### config.mk
export PLATFORM = ihp-sg13g2
export DESIGN_NAME = vc_wrr_arbiter_flat
export DESIGN_NICKNAME = d
export VERILOG_FILES = /design/src/rtl/vc_wrr_arbiter_if.sv /design/src/rtl/vc_wrr_arbiter.sv /design/src/flat_wrapper.sv
export SDC_FILE = /design/constraint.sdc
export NUM_CORES = 1
export LEC_CHECK = 0
export BUFFER_PORTS_ARGS = -buffer_cell sg13g2_buf_2
export CORE_MARGIN = 20
export CORE_UTILIZATION = 49
export CTS_BUF_LIST = sg13g2_buf_4 sg13g2_buf_8
export DETAILED_ROUTE_END_ITERATION = 8
export PLACE_DENSITY = 0.83
export SKIP_LAST_GASP = 1
export SLEW_MARGIN = 0
export SYNTH_ARGS = -nofsm -noshare
export SYNTH_HDL_FRONTEND = slang
export SYNTH_SLANG_ARGS = --single-unit
### constraint.sdc
create_clock -name clk -period 1.1 [get_ports clk]
set_input_delay 0.055 -clock clk [delete_from_list [all_inputs] [get_ports clk]]
set_output_delay 0.055 -clock clk [all_outputs]
set_load 0.03 [all_outputs]
### src/rtl/vc_wrr_arbiter_if.sv
// vc_wrr_arbiter_if: scheduler-side bundle between VC FIFOs, control and the D0/D1 demux.
// With VC_ARB_STATS_EN defined, also carries the grant counters and their clear.
interface vc_wrr_arbiter_if #(
  parameter int DATA_WIDTH = 6,
  parameter int WEIGHT_WIDTH = 4
);
  logic enable;
  logic [WEIGHT_WIDTH-1:0] weight_vc0, weight_vc1;
  logic empty_vc0, empty_vc1, pause_d0, pause_d1;
  logic [DATA_WIDTH-1:0] data_vc0, data_vc1;
  logic pop_vc0, pop_vc1;
  logic [DATA_WIDTH-1:0] data_out;
  logic valid_out;
  logic [1:0] state_out;
`ifdef VC_ARB_STATS_EN
  logic stats_clr;
  logic [15:0] grant_cnt_vc0, grant_cnt_vc1;
  modport slave (
    input enable, weight_vc0, weight_vc1, empty_vc0, empty_vc1, pause_d0, pause_d1,
          data_vc0, data_vc1, stats_clr,
    output pop_vc0, pop_vc1, data_out, valid_out, state_out, grant_cnt_vc0, grant_cnt_vc1
  );
  modport master (
    output enable, weight_vc0, weight_vc1, empty_vc0, empty_vc1, pause_d0, pause_d1,
           data_vc0, data_vc1, stats_clr,
    input pop_vc0, pop_vc1, data_out, valid_out, state_out, grant_cnt_vc0, grant_cnt_vc1
  );
`else
  modport slave (
    input enable, weight_vc0, weight_vc1, empty_vc0, empty_vc1, pause_d0, pause_d1,
          data_vc0, data_vc1,
    output pop_vc0, pop_vc1, data_out, valid_out, state_out
  );
  modport master (
    output enable, weight_vc0, weight_vc1, empty_vc0, empty_vc1, pause_d0, pause_d1,
           data_vc0, data_vc1,
    input pop_vc0, pop_vc1, data_out, valid_out, state_out
  );
`endif
endinterface

### src/rtl/vc_wrr_arbiter.sv
// vc_wrr_arbiter: work-conserving weighted round-robin pops of VC0/VC1 with a 2-cycle registered data path.
// Defining VC_ARB_STATS_EN adds saturating per-VC grant counters with stats_clr.
module vc_wrr_arbiter #(
  parameter int DATA_WIDTH = 6,
  parameter int WEIGHT_WIDTH = 4
) (
  input logic clk,
  input logic reset_L,
  vc_wrr_arbiter_if.slave bus
);
  typedef enum logic [1:0] {IDLE = 2'd0, SERVE_VC0 = 2'd1, SERVE_VC1 = 2'd2} state_t;
  state_t state;
  logic [WEIGHT_WIDTH-1:0] credit, w0, w1, w_me, w_ot;
  logic [DATA_WIDTH-1:0] sel_data;
  logic last, pause_q, sel_v, sel_vc, cur, e_me, e_ot, take0, pop0, pop1;
  assign w0 = bus.weight_vc0 == '0 ? WEIGHT_WIDTH'(1) : bus.weight_vc0;
  assign w1 = bus.weight_vc1 == '0 ? WEIGHT_WIDTH'(1) : bus.weight_vc1;
  assign cur = state == SERVE_VC1;
  assign e_me = cur ? bus.empty_vc1 : bus.empty_vc0;
  assign e_ot = cur ? bus.empty_vc0 : bus.empty_vc1;
  assign w_me = cur ? w1 : w0;
  assign w_ot = cur ? w0 : w1;
  // last=1 means VC1 was served last, so VC0 is preferred
  assign take0 = last ? !bus.empty_vc0 : bus.empty_vc1;
  assign pop0 = bus.enable && state == SERVE_VC0 && !bus.empty_vc0 && !pause_q;
  assign pop1 = bus.enable && state == SERVE_VC1 && !bus.empty_vc1 && !pause_q;
  assign sel_data = sel_vc ? bus.data_vc1 : bus.data_vc0;
  assign bus.pop_vc0 = pop0;
  assign bus.pop_vc1 = pop1;
  assign bus.state_out = state;
  always_ff @(posedge clk) begin
    if (reset_L) begin
      state <= IDLE;
      credit <= '0;
      last <= 1'b1;
      pause_q <= 1'b0;
      sel_v <= 1'b0;
      sel_vc <= 1'b0;
      bus.data_out <= '0;
      bus.valid_out <= 1'b0;
    end else begin
      pause_q <= bus.pause_d0 | bus.pause_d1;
      sel_v <= pop0 | pop1;
      sel_vc <= pop1;
      bus.valid_out <= sel_v;
      if (sel_v) bus.data_out <= sel_data;
      if (!pause_q) begin
        if (state == IDLE) begin
          if (bus.enable && !(bus.empty_vc0 && bus.empty_vc1)) begin
            state <= take0 ? SERVE_VC0 : SERVE_VC1;
            credit <= take0 ? w0 : w1;
          end
        end else if (!bus.enable || (e_me && e_ot)) begin
          state <= IDLE;
          last <= cur;
        end else if (e_me || (credit == WEIGHT_WIDTH'(1) && !e_ot)) begin
          // own queue dry or turn used up with the other VC waiting: hand over, drop leftover credit
          state <= cur ? SERVE_VC0 : SERVE_VC1;
          credit <= w_ot;
          last <= cur;
        end else begin
          credit <= credit == WEIGHT_WIDTH'(1) ? w_me : credit - WEIGHT_WIDTH'(1);
        end
      end
    end
  end
`ifdef VC_ARB_STATS_EN
  always_ff @(posedge clk) begin
    if (reset_L || bus.stats_clr) begin
      bus.grant_cnt_vc0 <= '0;
      bus.grant_cnt_vc1 <= '0;
    end else begin
      if (pop0 && bus.grant_cnt_vc0 != 16'hFFFF) bus.grant_cnt_vc0 <= bus.grant_cnt_vc0 + 16'd1;
      if (pop1 && bus.grant_cnt_vc1 != 16'hFFFF) bus.grant_cnt_vc1 <= bus.grant_cnt_vc1 + 16'd1;
    end
  end
`endif
endmodule

### src/flat_wrapper.sv
// flat-port wrapper written by rule: the top's interface ports become plain ports
module vc_wrr_arbiter_flat 
#(
  parameter int DATA_WIDTH = 6,
  parameter int WEIGHT_WIDTH = 4
)
  (clk, reset_L, bus_enable, bus_weight_vc0, bus_weight_vc1, bus_empty_vc0, bus_empty_vc1, bus_pause_d0, bus_pause_d1, bus_data_vc0, bus_data_vc1, bus_pop_vc0, bus_pop_vc1, bus_data_out, bus_valid_out, bus_state_out);
  vc_wrr_arbiter_if #(.DATA_WIDTH(DATA_WIDTH), .WEIGHT_WIDTH(WEIGHT_WIDTH)) bus_i ();
  input logic clk;
  input logic reset_L;
  input wire logic [$bits(bus_i.enable)-1:0] bus_enable;
  input wire logic [$bits(bus_i.weight_vc0)-1:0] bus_weight_vc0;
  input wire logic [$bits(bus_i.weight_vc1)-1:0] bus_weight_vc1;
  input wire logic [$bits(bus_i.empty_vc0)-1:0] bus_empty_vc0;
  input wire logic [$bits(bus_i.empty_vc1)-1:0] bus_empty_vc1;
  input wire logic [$bits(bus_i.pause_d0)-1:0] bus_pause_d0;
  input wire logic [$bits(bus_i.pause_d1)-1:0] bus_pause_d1;
  input wire logic [$bits(bus_i.data_vc0)-1:0] bus_data_vc0;
  input wire logic [$bits(bus_i.data_vc1)-1:0] bus_data_vc1;
  output wire logic [$bits(bus_i.pop_vc0)-1:0] bus_pop_vc0;
  output wire logic [$bits(bus_i.pop_vc1)-1:0] bus_pop_vc1;
  output wire logic [$bits(bus_i.data_out)-1:0] bus_data_out;
  output wire logic [$bits(bus_i.valid_out)-1:0] bus_valid_out;
  output wire logic [$bits(bus_i.state_out)-1:0] bus_state_out;
  assign bus_i.enable = bus_enable;
  assign bus_i.weight_vc0 = bus_weight_vc0;
  assign bus_i.weight_vc1 = bus_weight_vc1;
  assign bus_i.empty_vc0 = bus_empty_vc0;
  assign bus_i.empty_vc1 = bus_empty_vc1;
  assign bus_i.pause_d0 = bus_pause_d0;
  assign bus_i.pause_d1 = bus_pause_d1;
  assign bus_i.data_vc0 = bus_data_vc0;
  assign bus_i.data_vc1 = bus_data_vc1;
  assign bus_pop_vc0 = bus_i.pop_vc0;
  assign bus_pop_vc1 = bus_i.pop_vc1;
  assign bus_data_out = bus_i.data_out;
  assign bus_valid_out = bus_i.valid_out;
  assign bus_state_out = bus_i.state_out;
  vc_wrr_arbiter #(.DATA_WIDTH(DATA_WIDTH), .WEIGHT_WIDTH(WEIGHT_WIDTH)) u_core (.clk(clk), .reset_L(reset_L), .bus(bus_i));
endmodule
# Word level (Yosys, flattened, before mapping)
# Cells that the tools add are included.
[totals] in_bits=27 register_bits=17 output_inout_bits=11 wordCells=66
[classes] reduce_logical=26 n_bitwise=4 eq_ne=5 mux=22 add_sub_neg=1
[op_table] operator="4-bit 2-to-1 mux" n=10
[op_table] operator="2-bit 2-to-1 mux" n=6
[op_table] operator="1-bit logical AND" n=10
[op_table] operator="3-bit AND reduction" n=3
[op_table] operator="4-bit zero test" n=2
[op_table] operator="1-bit zero test" n=6
[op_table] operator="6-bit 2-to-1 mux" n=1
[op_table] operator="1-bit 2-to-1 mux" n=5
[op_table] operator="4-bit by 1-bit == test with 1-bit output (second input constant)" n=1
[op_table] operator="4-bit by 1-bit subtractor with 4-bit output (second input constant)" n=1
[op_table] operator="3-bit nonzero test" n=1
[op_table] operator="2-bit by 1-bit == test with 1-bit output (second input constant)" n=1
[op_table] operator="2-bit == test (second input constant)" n=1
[op_table] operator="2-bit zero test" n=1
[op_table] operator="1-bit logical OR" n=2
[op_table] operator="2-bit by 1-bit inequality test with 1-bit output (second input constant)" n=1
[op_table] operator="2-bit inequality test (second input constant)" n=1
[op_table] operator="1-bit inverter" n=2
[op_table] operator="1-bit OR" n=2
[op_table] operator="2-bit nonzero test" n=1

# Longest topological paths before layout
# Gate-level depths: netlist (run 1).
[logic_depth] depth_word=8 ltp_mapped=8

# Worst setup path after synthesis (run 1)
# Ideal clock, no wire load.
[synth_timing] path_kind="flip-flop to flip-flop" start="reg u_core.state[1] (netlist: u_core.bus.state_out[1])" end="reg u_core.state[1] (netlist: u_core.bus.state_out[1])" setup_ns=0.124 stages_incl_launch_ff=8 setup_slack_ns=-0.125 t_arrival_ns=1.102 period_less_slack_ns=1.225 path_cell_list="dfrbpq_1 -> nor2b_2 -> buf_8 -> mux2_2 -> a21oi_1 -> a21o_1 -> a22oi_1 -> nor2_1"
[synth_via] elab_chain_cells=7 word_cells_on_any_way=16
[synth_lines] element="start: declaration" line_no="vc_wrr_arbiter.sv:12" rtl="state_t state;"
[synth_lines] element="start signal: assignment" line_no="vc_wrr_arbiter.sv:50" rtl="state <= take0 ? SERVE_VC0 : SERVE_VC1;"
[synth_lines] element="start signal: assignment" line_no="vc_wrr_arbiter.sv:58" rtl="state <= cur ? SERVE_VC0 : SERVE_VC1;"
[synth_lines] element="2-bit == test" line_no="vc_wrr_arbiter.sv:18" rtl="assign cur = state == SERVE_VC1;"
[synth_lines] element="1-bit 2-to-1 mux" line_no="vc_wrr_arbiter.sv:20" rtl="assign e_ot = cur ? bus.empty_vc0 : bus.empty_vc1;"
[synth_lines] element="1-bit zero test" line_no="vc_wrr_arbiter.sv:56" rtl="end else if (e_me || (credit == WEIGHT_WIDTH'(1) && !e_ot)) begin"
[synth_lines] element="1-bit logical AND" line_no="vc_wrr_arbiter.sv:56"
[synth_lines] element="1-bit logical OR" line_no="vc_wrr_arbiter.sv:56"
[synth_lines] element="3-bit nonzero test (no source line)"
[synth_lines] element="3-bit AND reduction (no source line)"
# Several ways; a longest one is shown, not always the timed one. The select of a mux whose other input is x is not followed.
# A chain may end at the register's enable or synchronous reset.

# Final worst setup path (run 1)
[layout_timing] start="reg u_core.state[0] (netlist: u_core.bus.state_out[0])" end="reg u_core.credit[3]"
[layout_via] elab_chain_cells=8 word_cells_on_any_way=18
[layout_lines] element="2-bit == test" line_no="vc_wrr_arbiter.sv:18"
[layout_lines] element="1-bit 2-to-1 mux" line_no="vc_wrr_arbiter.sv:20"
[layout_lines] element="1-bit zero test" line_no="vc_wrr_arbiter.sv:56"
[layout_lines] element="1-bit logical AND" line_no="vc_wrr_arbiter.sv:56"
[layout_lines] element="1-bit logical OR" line_no="vc_wrr_arbiter.sv:56"
[layout_lines] element="4-bit 2-to-1 mux" line_no="vc_wrr_arbiter.sv:56"
[layout_lines] element="4-bit 2-to-1 mux" line_no="vc_wrr_arbiter.sv:53" rtl="end else if (!bus.enable || (e_me && e_ot)) begin"
[layout_lines] element="4-bit 2-to-1 mux" line_no="vc_wrr_arbiter.sv:48" rtl="if (state == IDLE) begin"
[layout_lines] element="end signal: assignment" line_no="vc_wrr_arbiter.sv:51" rtl="credit <= take0 ? w0 : w1;"
[layout_lines] element="end signal: assignment" line_no="vc_wrr_arbiter.sv:59" rtl="credit <= w_ot;"
[layout_lines] element="end signal: assignment" line_no="vc_wrr_arbiter.sv:62" rtl="credit <= credit == WEIGHT_WIDTH'(1) ? w_me : credit - WEIGHT_WIDTH'(1);"
[layout_lines] element="end: declaration" line_no="vc_wrr_arbiter.sv:13" rtl="logic [WEIGHT_WIDTH-1:0] credit, w0, w1, w_me, w_ot;"
# Several ways; a longest one is shown, not always the timed one. The select of a mux whose other input is x is not followed.

==> run metrics, run 1 <==
Routed WL=5610 um; Worst setup SP type=flop; Post-synth top cells=18 x nor2_1, 17 x dfrbpq_1, 14 x o21ai_1; DIE WIDTH=approximately 110 um; global-route wire length before repair=8220 um; fin nets=262; CTS clock-pin slew for the worst setup and hold paths=0.05 ns; gr ovfl total=0; highest achievable clock rate=0.867 GHz; max-fanout violation count=0; CTS tree=built; Arr. time, crit path=~1.2 ns; max-cap violation count=0; cell taking the most area after synthesis=dfrbpq_1; row count=17; worst skew pair latency=0.19 ns; DPL Wire Length=4300 um; final instance area=2900 sq um; sequential cell area fraction in the yosys report=~37%; top cell type's share of synthesized area=37.4%; Post-Syn Instances=about 150; Hold Slack=0.00481 ns; filler cell count=221; Max-slew headroom=91.7%; # Taps=0; register area=roughly 840 sq um; Worst Min Path Start=reset_L; routed vias/inst=roughly 5.9; most frequent cell after synthesis=nor2_1; CP Class=flop to flop; setup ws final=-0.0534 ns; ratio of cells with drive above 1 in the final layout=26.3%; Setup Skew=approximately 0.0073 ns; Area Growth Syn to Fin=30.4%; TritonCTS buffer count=5; I/O Buffers=37; H-tree depth=2; Starting Density=between 50 and 60%; DR iter-0 viols=106; Root Buffer=buf_4; Worst-Margin Slew=around 0.21 ns; die extent in y=107 um; cell area after synthesis=2230 sq um; Final min period=1.15 ns; Post-Place Setup Slack=-0.0740 ns; Worst Path Required=1.14 ns; period utilisation layout=105%; failing checks=negative setup slack; antenna cells=0; RePlAce Congestion=0.506; core outline area=4320 sq um; critical path endpoint category=flop; # setup viols final=2; area of the multi-input gates=1210 sq um; first-pass iteration count of the detailed router=4; Total Die Area=between 10000 and 15000 sq um; launch point of the worst path=u_core.bus.state_out[0]; Synth Area per Inst=14.7 sq um; wire per inst=23.8 um; status=complete, but fails checks; max-slew violation count=0; vias in the first global route=1288; register bit total from synthesis=17; clock net sink count=17; post-route ant nets=0; # hold bufs at CTS=0; Synth Flop Type=dfrbpq_1; maximum fanout along the worst path=4; power density cells=510 nW/um^2; CTS Buffer Depth=2; post-route DRC violation count=0; initial antenna violation count=0; Area after DPL=2660 sq um; Syn. warnings=1; RSZ-0062 raised after global routing=true; DR WL Metal4=558 um; largest net degree at the start of global routing=9; Distinct cells, synth=26; leakage power=103 nW; via count=1384; setup total negative slack=-0.0609 ns; Final Hold Fails=0; r2r startpoint=u_core.bus.state_out[0]; Hold Path Class=primary input to flop; total track usage=6.79%; I/O pin cnt=38; Metal2 WL=3130 um; Metal3 wire length=approximately 1900 um; maximum vdd ir drop=3.75 mV; Synth area leaders=dfrbpq_1 37%, mux2_1 6.5%, nor2_1 5.9%, o21ai_1 5.7%, buf_8 5.3%
[per-layer routing]
| layer | vias to the layer above | track usage, % | share of wire [%] |
|---|---|---|---|
| Metal2 | 591 | 19.6 | 56 |
| Metal4 | 2 | 0.433 | 10 |
| Metal1 | 700 | - | - |
| Metal5 | - | 0 | 0.089 |
| Metal3 | 91 | 8.62 | 34 |
[through the flow]
step	power (mW)	std cells	util, %
5_1_grt	1.54	236	67.3
4_1_cts	1.46	227	64.9
3_5_place_dp	1.11	213	61.6
6_report	1.48	236	67.3
3_3_place_gp	1.10	213	61.6
2_1_floorplan	1.05	168	-
[cell usage in the layout (no fill, tap or decap), types with 4 or more instances in the layout]
cell	count
a21oi_1	10
mux2_1	8
nor3_1	7
buf_4	5
nand2_1	8
buf_1	29
tiehi	17
a22oi_1	7
nand3_1	8
nor2_1	16
dfrbpq_2	4
buf_2	39
o21ai_1	14
inv_1	10
nand2b_1	9
a221oi_1	5
dfrbpq_1	13
[power by group]
part / switching, mW / internal, mW / total (mW)
clock: 0.168 / 0.175 / 0.344
combinational: 0.142 / 0.121 / 0.263
sequential: 0.0134 / 0.860 / 0.874
[cells by family after synthesis]
| logic type | after synthesis | share of synthesized area [%] |
|---|---|---|
| AO/OA/AOI/OAI | 39 | 18.0 |
| XOR/XNOR | 1 | 0.652 |
| buffers and inverters | 18 | 9.20 |
| flip-flops | 17 | 37.4 |
| multiplexers | 11 | 9.20 |
| other | 1 | 0.326 |
| AND/OR/NAND/NOR | 65 | 25.2 |
[what timing repair did]
action	in CTS	in global routing
setup buffers	6	9
setup endpoints to repair	6	8
gates resized for setup	2	10
pin swaps	3	13
[flip-flops by register name, indices dropped and copies added, names as in the netlist]
name and count:
u_core.sel_v 1, u_core.sel_vc 1, u_core.bus.state_out 2, u_core.last 1
u_core.credit 4, u_core.pause_q 1, u_core.bus.data_out 6, u_core.bus.valid_out 1
[worst max-delay path, cell delays in order (launching register included)]
cell	delay (ns)
dfrbpq_2	0.21
nand2b_2	0.14
buf_1	0.10
mux2_1	0.14
o21ai_1	0.08
a22oi_1	0.12
inv_1	0.06
a221oi_1	0.15
[area by class of cell]
cell class | count | share of cell area [%]
inverters | 9 | 1.81
tie cells | 17 | 4.25
clock buffers | 5 | 2.50
repair buffers | 69 | 20.2
clock inverters | 3 | 0.562
flip-flops and latches | 17 | 28.9
multi-input cells | 116 | 41.7
[path summary, 6_finish.rpt]
check	depth (start not counted)	to	slack, ns
setup / recovery	7	u_core.credit[3]	-0.05
hold / removal	2	u_core.credit[1]	0.005
setup reg to reg	7	u_core.credit[3]	-0.05
hold reg to reg	2	u_core.bus.data_out[0]	0.32
Power figures use the tool's default switching activity.
==> run 2, diff against run 1 <==
ABC_AREA = 1   (was unset)
PLACE_DENSITY = 0.84   (was 0.83)
SETUP_SLACK_MARGIN = 0.15   (was unset)
==> run metrics, run 2 <==
Worst Hold Path Cells=2; via count=1327; max-cap violation count=0; setup total negative slack=0 ns; # Taps=0; Hold Path Class=primary input to flop; Max-slew headroom=92.5%; final instance area=2790 sq um; Synth Area per Inst=12.6 sq um; Distinct cells, synth=22; CTS tree=built; Syn. warnings=1; core outline area=3950 sq um; vias in the first global route=around 1200; Reg with most FFs=u_core.bus.data_out; highest achievable clock rate=slightly above 1 GHz; cell area after synthesis=2110 sq um; Total Die Area=around 11000 sq um; placed cells=222; cell taking the most area after synthesis=dfrbpq_1; row count=16; wire per inst=21.0 um; gr ovfl total=0; Post-Syn Instances=~170; max-slew violation count=0; Clk pwr share=21.2%; first-pass iteration count of the detailed router=4; I/O pin cnt=38; Final min period=0.985 ns; Post-synth top cells=33 x nand2_1, 26 x a21oi_1, 20 x inv_1; combinational share of power=20.0%; Root Buffer=buf_4; max FFs per register=6; DIE WIDTH=106 um; Synth area leaders=dfrbpq_1 39%, nand2_1 11%, a21oi_1 11%, o21ai_1 6.4%, nor2_1 5.5%; RePlAce Congestion=0.528; TritonCTS buffer count=5; Setup Skew=0.00618 ns; Synth Flop Type=dfrbpq_1; maximum vdd ir drop=between 7 and 8 mV; CTS clock-pin slew for the worst setup and hold paths=around 0.04 ns; Worst-Margin Slew=approximately 0.19 ns; top cell type's share of synthesized area=about two fifths; DPL Wire Length=3870 um; Cell Count, Final, Fillers Out=between 200 and 250; register bit total from synthesis=17; P_sw=0.353 mW; maximum fanout along the worst path=7; period utilisation layout=89.5%; clock net sink count=17; largest net degree at the start of global routing=8; H-tree depth=2; sequential cell area fraction in the yosys report=39.4%; leakage power=86.1 nW; routed vias/inst=5.46; initial antenna violation count=0; Area Growth Syn to Fin=32.3%; total track usage=6.44%; die extent in y=106 um; Pint=1.17 mW; post-route ant nets=0; RSZ-0062 raised after global routing=true; most frequent cell after synthesis=nand2_1; fin nets=269; Final Hold Fails=0; worst skew pair latency=0.18 ns; global-route wire length before repair=7810 um; post-route DRC violation count=0; DR iter-0 viols=130; ratio of cells with drive above 1 in the final layout=29.6%; Worst Path Required=around 1.2 ns; R2R cell count=9; most frequent cells in the layout=39 x buf_2, 30 x nand2_1, 25 x a21oi_1, 22 x inv_1, 17 x tiehi; Arr. time, crit path=between 1 and 1.5 ns; antenna cells=0; Area after DPL=~2600 sq um; Worst setup SP type=flop; Sequential Power Share=58.7%; CTS Buffer Depth=2; max-fanout violation count=0; Util after Layout=70.8%; CP Class=flop to flop; power density cells=545 nW/um^2; Starting Density=53.5%; commonest non-fill, non-tap cell in the layout=buf_2; # setup viols final=0; Routed WL=5100 um; status=completed; # hold bufs at CTS=0; Sw Share=23.2%; critical path endpoint category=flop; I/O Buffers=37
-- run 2: cell count changes after synthesis, moves of 5 or more --
cell | previous run | this run
mux2_1 | 8 | 0
nand2b_1 | 10 | 3
inv_1 | 8 | 20
nand2_1 | 8 | 33
buf_8 | 5 | 0
nand2_2 | 0 | 5
a21oi_1 | 11 | 26
nor3_1 | 7 | 0
a22oi_1 | 7 | 1
-- run 2: cell type report --
cell class | instances | area, sq um
Tie cell | 17 | 123
Timing Repair Buffer | 53 | 472
Sequential cell | 17 | 842
Clock buffer | 5 | 72.6
Fill cell | 203 | 1150
Clock inverter | 3 | 16.3
Inverter | 23 | 136
Multi-Input combinational cell | 125 | 1130
-- run 2: worst max-delay path, cell delays in order, from the launching register on --
cell and delay, ns:
dfrbpq_2 0.21, inv_2 0.03, nand2_2 0.10, buf_8 0.12, nand2_2 0.03, o21ai_1 0.06, a22oi_1 0.10, nand2b_1 0.10
nand2_2 0.04, a21oi_2 0.05
-- run 2: path summary, 6_finish.rpt --
kind	start	end	slack, ns
worst min-delay path	reset_L	u_core.sel_v	0.04
worst min register to register	u_core.bus.data_out[2]	u_core.bus.data_out[2]	0.33
worst max register to register	u_core.bus.state_out[0]	u_core.credit[1]	0.12
worst max-delay path	u_core.bus.state_out[0]	u_core.credit[1]	0.12
-- run 2: through the flow --
stage	total power [mW]	hold slack [ns]	worst slack [ns]
floorplan	1.08	0.108	0.150
global placement	1.15	0.229	0.112
detailed placement	1.16	0.233	0.0797
CTS	1.51	0.0340	0.143
global route	1.60	0.0369	0.0250
finish	1.52	0.0435	0.115
-- run 2: logic make-up (layout without fill, tap and decap cells) --
kind of cell | Yosys count | count (layout) | share of synthesized area [%]
buffers and inverters | 25 | 84 | 7.73
XOR/XNOR | 1 | 1 | 0.687
flip-flops | 17 | 17 | 39.4
other | 1 | 17 | 0.344
AND/OR/NAND/NOR | 76 | 76 | 29.7
AO/OA/AOI/OAI | 48 | 48 | 22.1
-- run 2: timing repair --
action | 4_1_cts | 5_1_grt
setup buffers | 7 | 6
pin swaps | 4 | 4
gates resized for setup | 5 | 8
endpoints found under the setup margin | 8 | 9
-- run 2: power by group through the flow --
| stage | clock network, mW | logic, mW | registers [mW] |
|---|---|---|---|
| final | 0.323 | 0.305 | 0.894 |
| after global placement | 0 | 0.250 | 0.901 |
| after floorplan | 0 | 0.170 | 0.908 |
| after global routing | 0.364 | 0.337 | 0.896 |
| after detailed placement | 0 | 0.257 | 0.903 |
| after CTS | 0.335 | 0.279 | 0.892 |
-- run 2: routing by layer --
layer	track usage [%]	routed length (um)	share of wire (%)
Metal5	0	0	0
Metal3	8.69	1840	36
Metal4	0.491	342	6.7
Metal2	17.9	2920	57
==> run 3, diff against run 2 <==
CELL_PAD_IN_SITES_DETAIL_PLACEMENT = 1   (was unset)
CELL_PAD_IN_SITES_GLOBAL_PLACEMENT = 1   (was unset)
CORE_ASPECT_RATIO = 0.7   (was unset)
CORE_UTILIZATION = 25   (was 49)
PLACE_DENSITY = 0.63   (was 0.84)
==> run metrics, run 3 (same netlist as run 2, synthesis figures left out) <==
status=completed; # Taps=0; Sw Share=about a quarter; die extent in y=~120 um; Routed WL=5730 um; CP max-delay cell=dfrbpq_2; CTS Buffer Depth=2; Metal2 WL=3060 um; initial antenna violation count=0; H-tree depth=2; CP Class=flop to flop; Max-slew headroom=92.3%; worst skew pair latency=0.18 ns; via count=1303; leakage power=between 200 and 300 nW; commonest non-fill, non-tap cell in the layout=buf_2; Final Hold Fails=0; CP delay by family, top=buffers and inverters; busiest layer in global routing=Metal2; crit-path cells=nand2_2 > buf_1 > buf_1 > buf_1 > buf_1 > buf_1 > nor2_2 > a21oi_1 > nand2_1; global-route wire length before repair=9010 um; P_sw=0.367 mW; Reg with most FFs=u_core.bus.data_out; most frequent cells in the layout=39 x buf_2, 33 x nand2_1, 26 x a21oi_1, 23 x buf_1, 22 x inv_1; total track usage=4.65%; max FFs per register=6; Hold Path Class=primary input to flop; Arr. time, crit path=1.05 ns; grt Metal4 use=0%; Util after Layout=between 30 and 40%; # hold bufs at CTS=0; filler cell count=622; Metal3 wire length=between 2000 and 3000 um; ratio of cells with drive above 1 in the final layout=29.2%; Worst setup SP type=flop; maximum fanout along the worst path=5; max-cap violation count=0; gr ovfl total=0; RSZ-0062 raised after global routing=true; core outline area=7860 sq um; post-route ant nets=0; Clk pwr share=21.2%; Overall Power=roughly 1.5 mW; DPL Wire Length=4390 um; DR iter-0 viols=67; row count=19; highest achievable clock rate=between 1 and 1.5 GHz; DR WL Metal4=approximately 5 um; CTS tree=built; critical path endpoint category=flop; I/O Buffers=37; RePlAce Congestion=between 0.4 and 0.5; Final min period=0.986 ns; I/O pin cnt=38; Sequential Power Share=57.7%; Area Growth Syn to Fin=35.7%; post-route DRC violation count=0; DIE WIDTH=150 um; Metal3 Use GR=8.29%; vias in the first global route=1424; maximum vdd ir drop=4.97 mV; Worst Path Required=1.16 ns; antenna cells=0; combinational share of power=a little over a fifth; critical path's most frequent cell=buf_1; max-slew violation count=0; WP buf/inv=5; setup total negative slack=0 ns; largest net degree at the start of global routing=9; Metal2 Track Usage GR=10.5%; Setup Skew=0.00180 ns; period utilisation layout=89.7%; Critical Path Max Stage Delay=0.23 ns; fin nets=279; Root Buffer=buf_4; max-fanout violation count=0; wire per inst=around 23 um; clock net sink count=17; Total Die Area=about 18000 sq um; Starting Density=between 20% and 30%; routed vias/inst=5.15; TritonCTS buffer count=5; power density cells=540 nW/um^2; Pint=1.18 mW; first-pass iteration count of the detailed router=4; Worst-Margin Slew=0.194 ns; # setup viols final=0; CTS clock-pin slew for the worst setup and hold paths=around 0.04 ns
==> run 3: cell count changes in the layout (fill, tap and decap cells not counted), moves of 3 or more <==
cell | previous run | this run
nand2_1 | 30 | 33
nor2_1 | 14 | 10
nand2_2 | 8 | 5
buf_1 | 13 | 23
nor2_2 | 7 | 11
==> run 3: worst reg2reg max path, stage by stage, from the launching register on <==
cell and delay [ns]:
dfrbpq_2 0.23, nand2_2 0.12, buf_1 0.10, buf_1 0.07
buf_1 0.06, buf_1 0.06, buf_1 0.07, nor2_2 0.07
a21oi_1 0.05, nand2_1 0.04
==> run 3: power groups by stage <==
stage	sequential, mW	combinational, mW	clock, mW
5_1_grt	0.895	0.371	0.371
6_report	0.894	0.327	0.328
3_3_place_gp	0.902	0.274	0
4_1_cts	0.891	0.299	0.345
2_1_floorplan	0.908	0.170	0
3_5_place_dp	0.902	0.273	0
==> run 3: metal layers <==
metal,part of all wire (%),vias up
Metal5,0,-
Metal4,0.087,0
Metal3,47,4
Metal2,53,580
Metal1,-,719
==> run 3: what timing repair did <==
action / CTS / global route
pin swaps: 3 / 16
setup buffers: 13 / 7
gates cloned: 0 / 0
setup endpoints to repair: 7 / 8
resized for setup: 4 / 9
==> run 3: path summary, 6_finish.rpt <==
| path | from | end | slack, ns | cells past startpoint |
|---|---|---|---|---|
| setup / recovery | u_core.bus.state_out[1] | u_core.last | 0.11 | 9 |
| hold / removal | reset_L | u_core.sel_v | 0.04 | 2 |
| setup reg to reg | u_core.bus.state_out[1] | u_core.last | 0.11 | 9 |
| hold reg to reg | u_core.bus.data_out[4] | u_core.bus.data_out[4] | 0.33 | 2 |
==> run 3: final cells by class <==
cell class                 instances  area (sq um)  area share [%]
timing repair buffer              63           535            18.7
multi-input combinational        125          1130            39.6
tie                               17           123            4.31
clock buffer                       5          72.6            2.53
clock inverter                     3          16.3           0.570
sequential                        17           844            29.4
inverter                          23           140            4.88
==> run 3: through the flow <==
step	instance area (sq um)	setup slack, ns	instances	hold slack, ns
floorplan	2240	0.150	184	0.108
global route	2860	0.0102	253	0.0317
finish	2860	0.114	253	0.0409
CTS	2790	0.150	246	0.0364
detailed placement	2590	0.0990	225	0.234
global placement	2590	0.0975	225	0.232
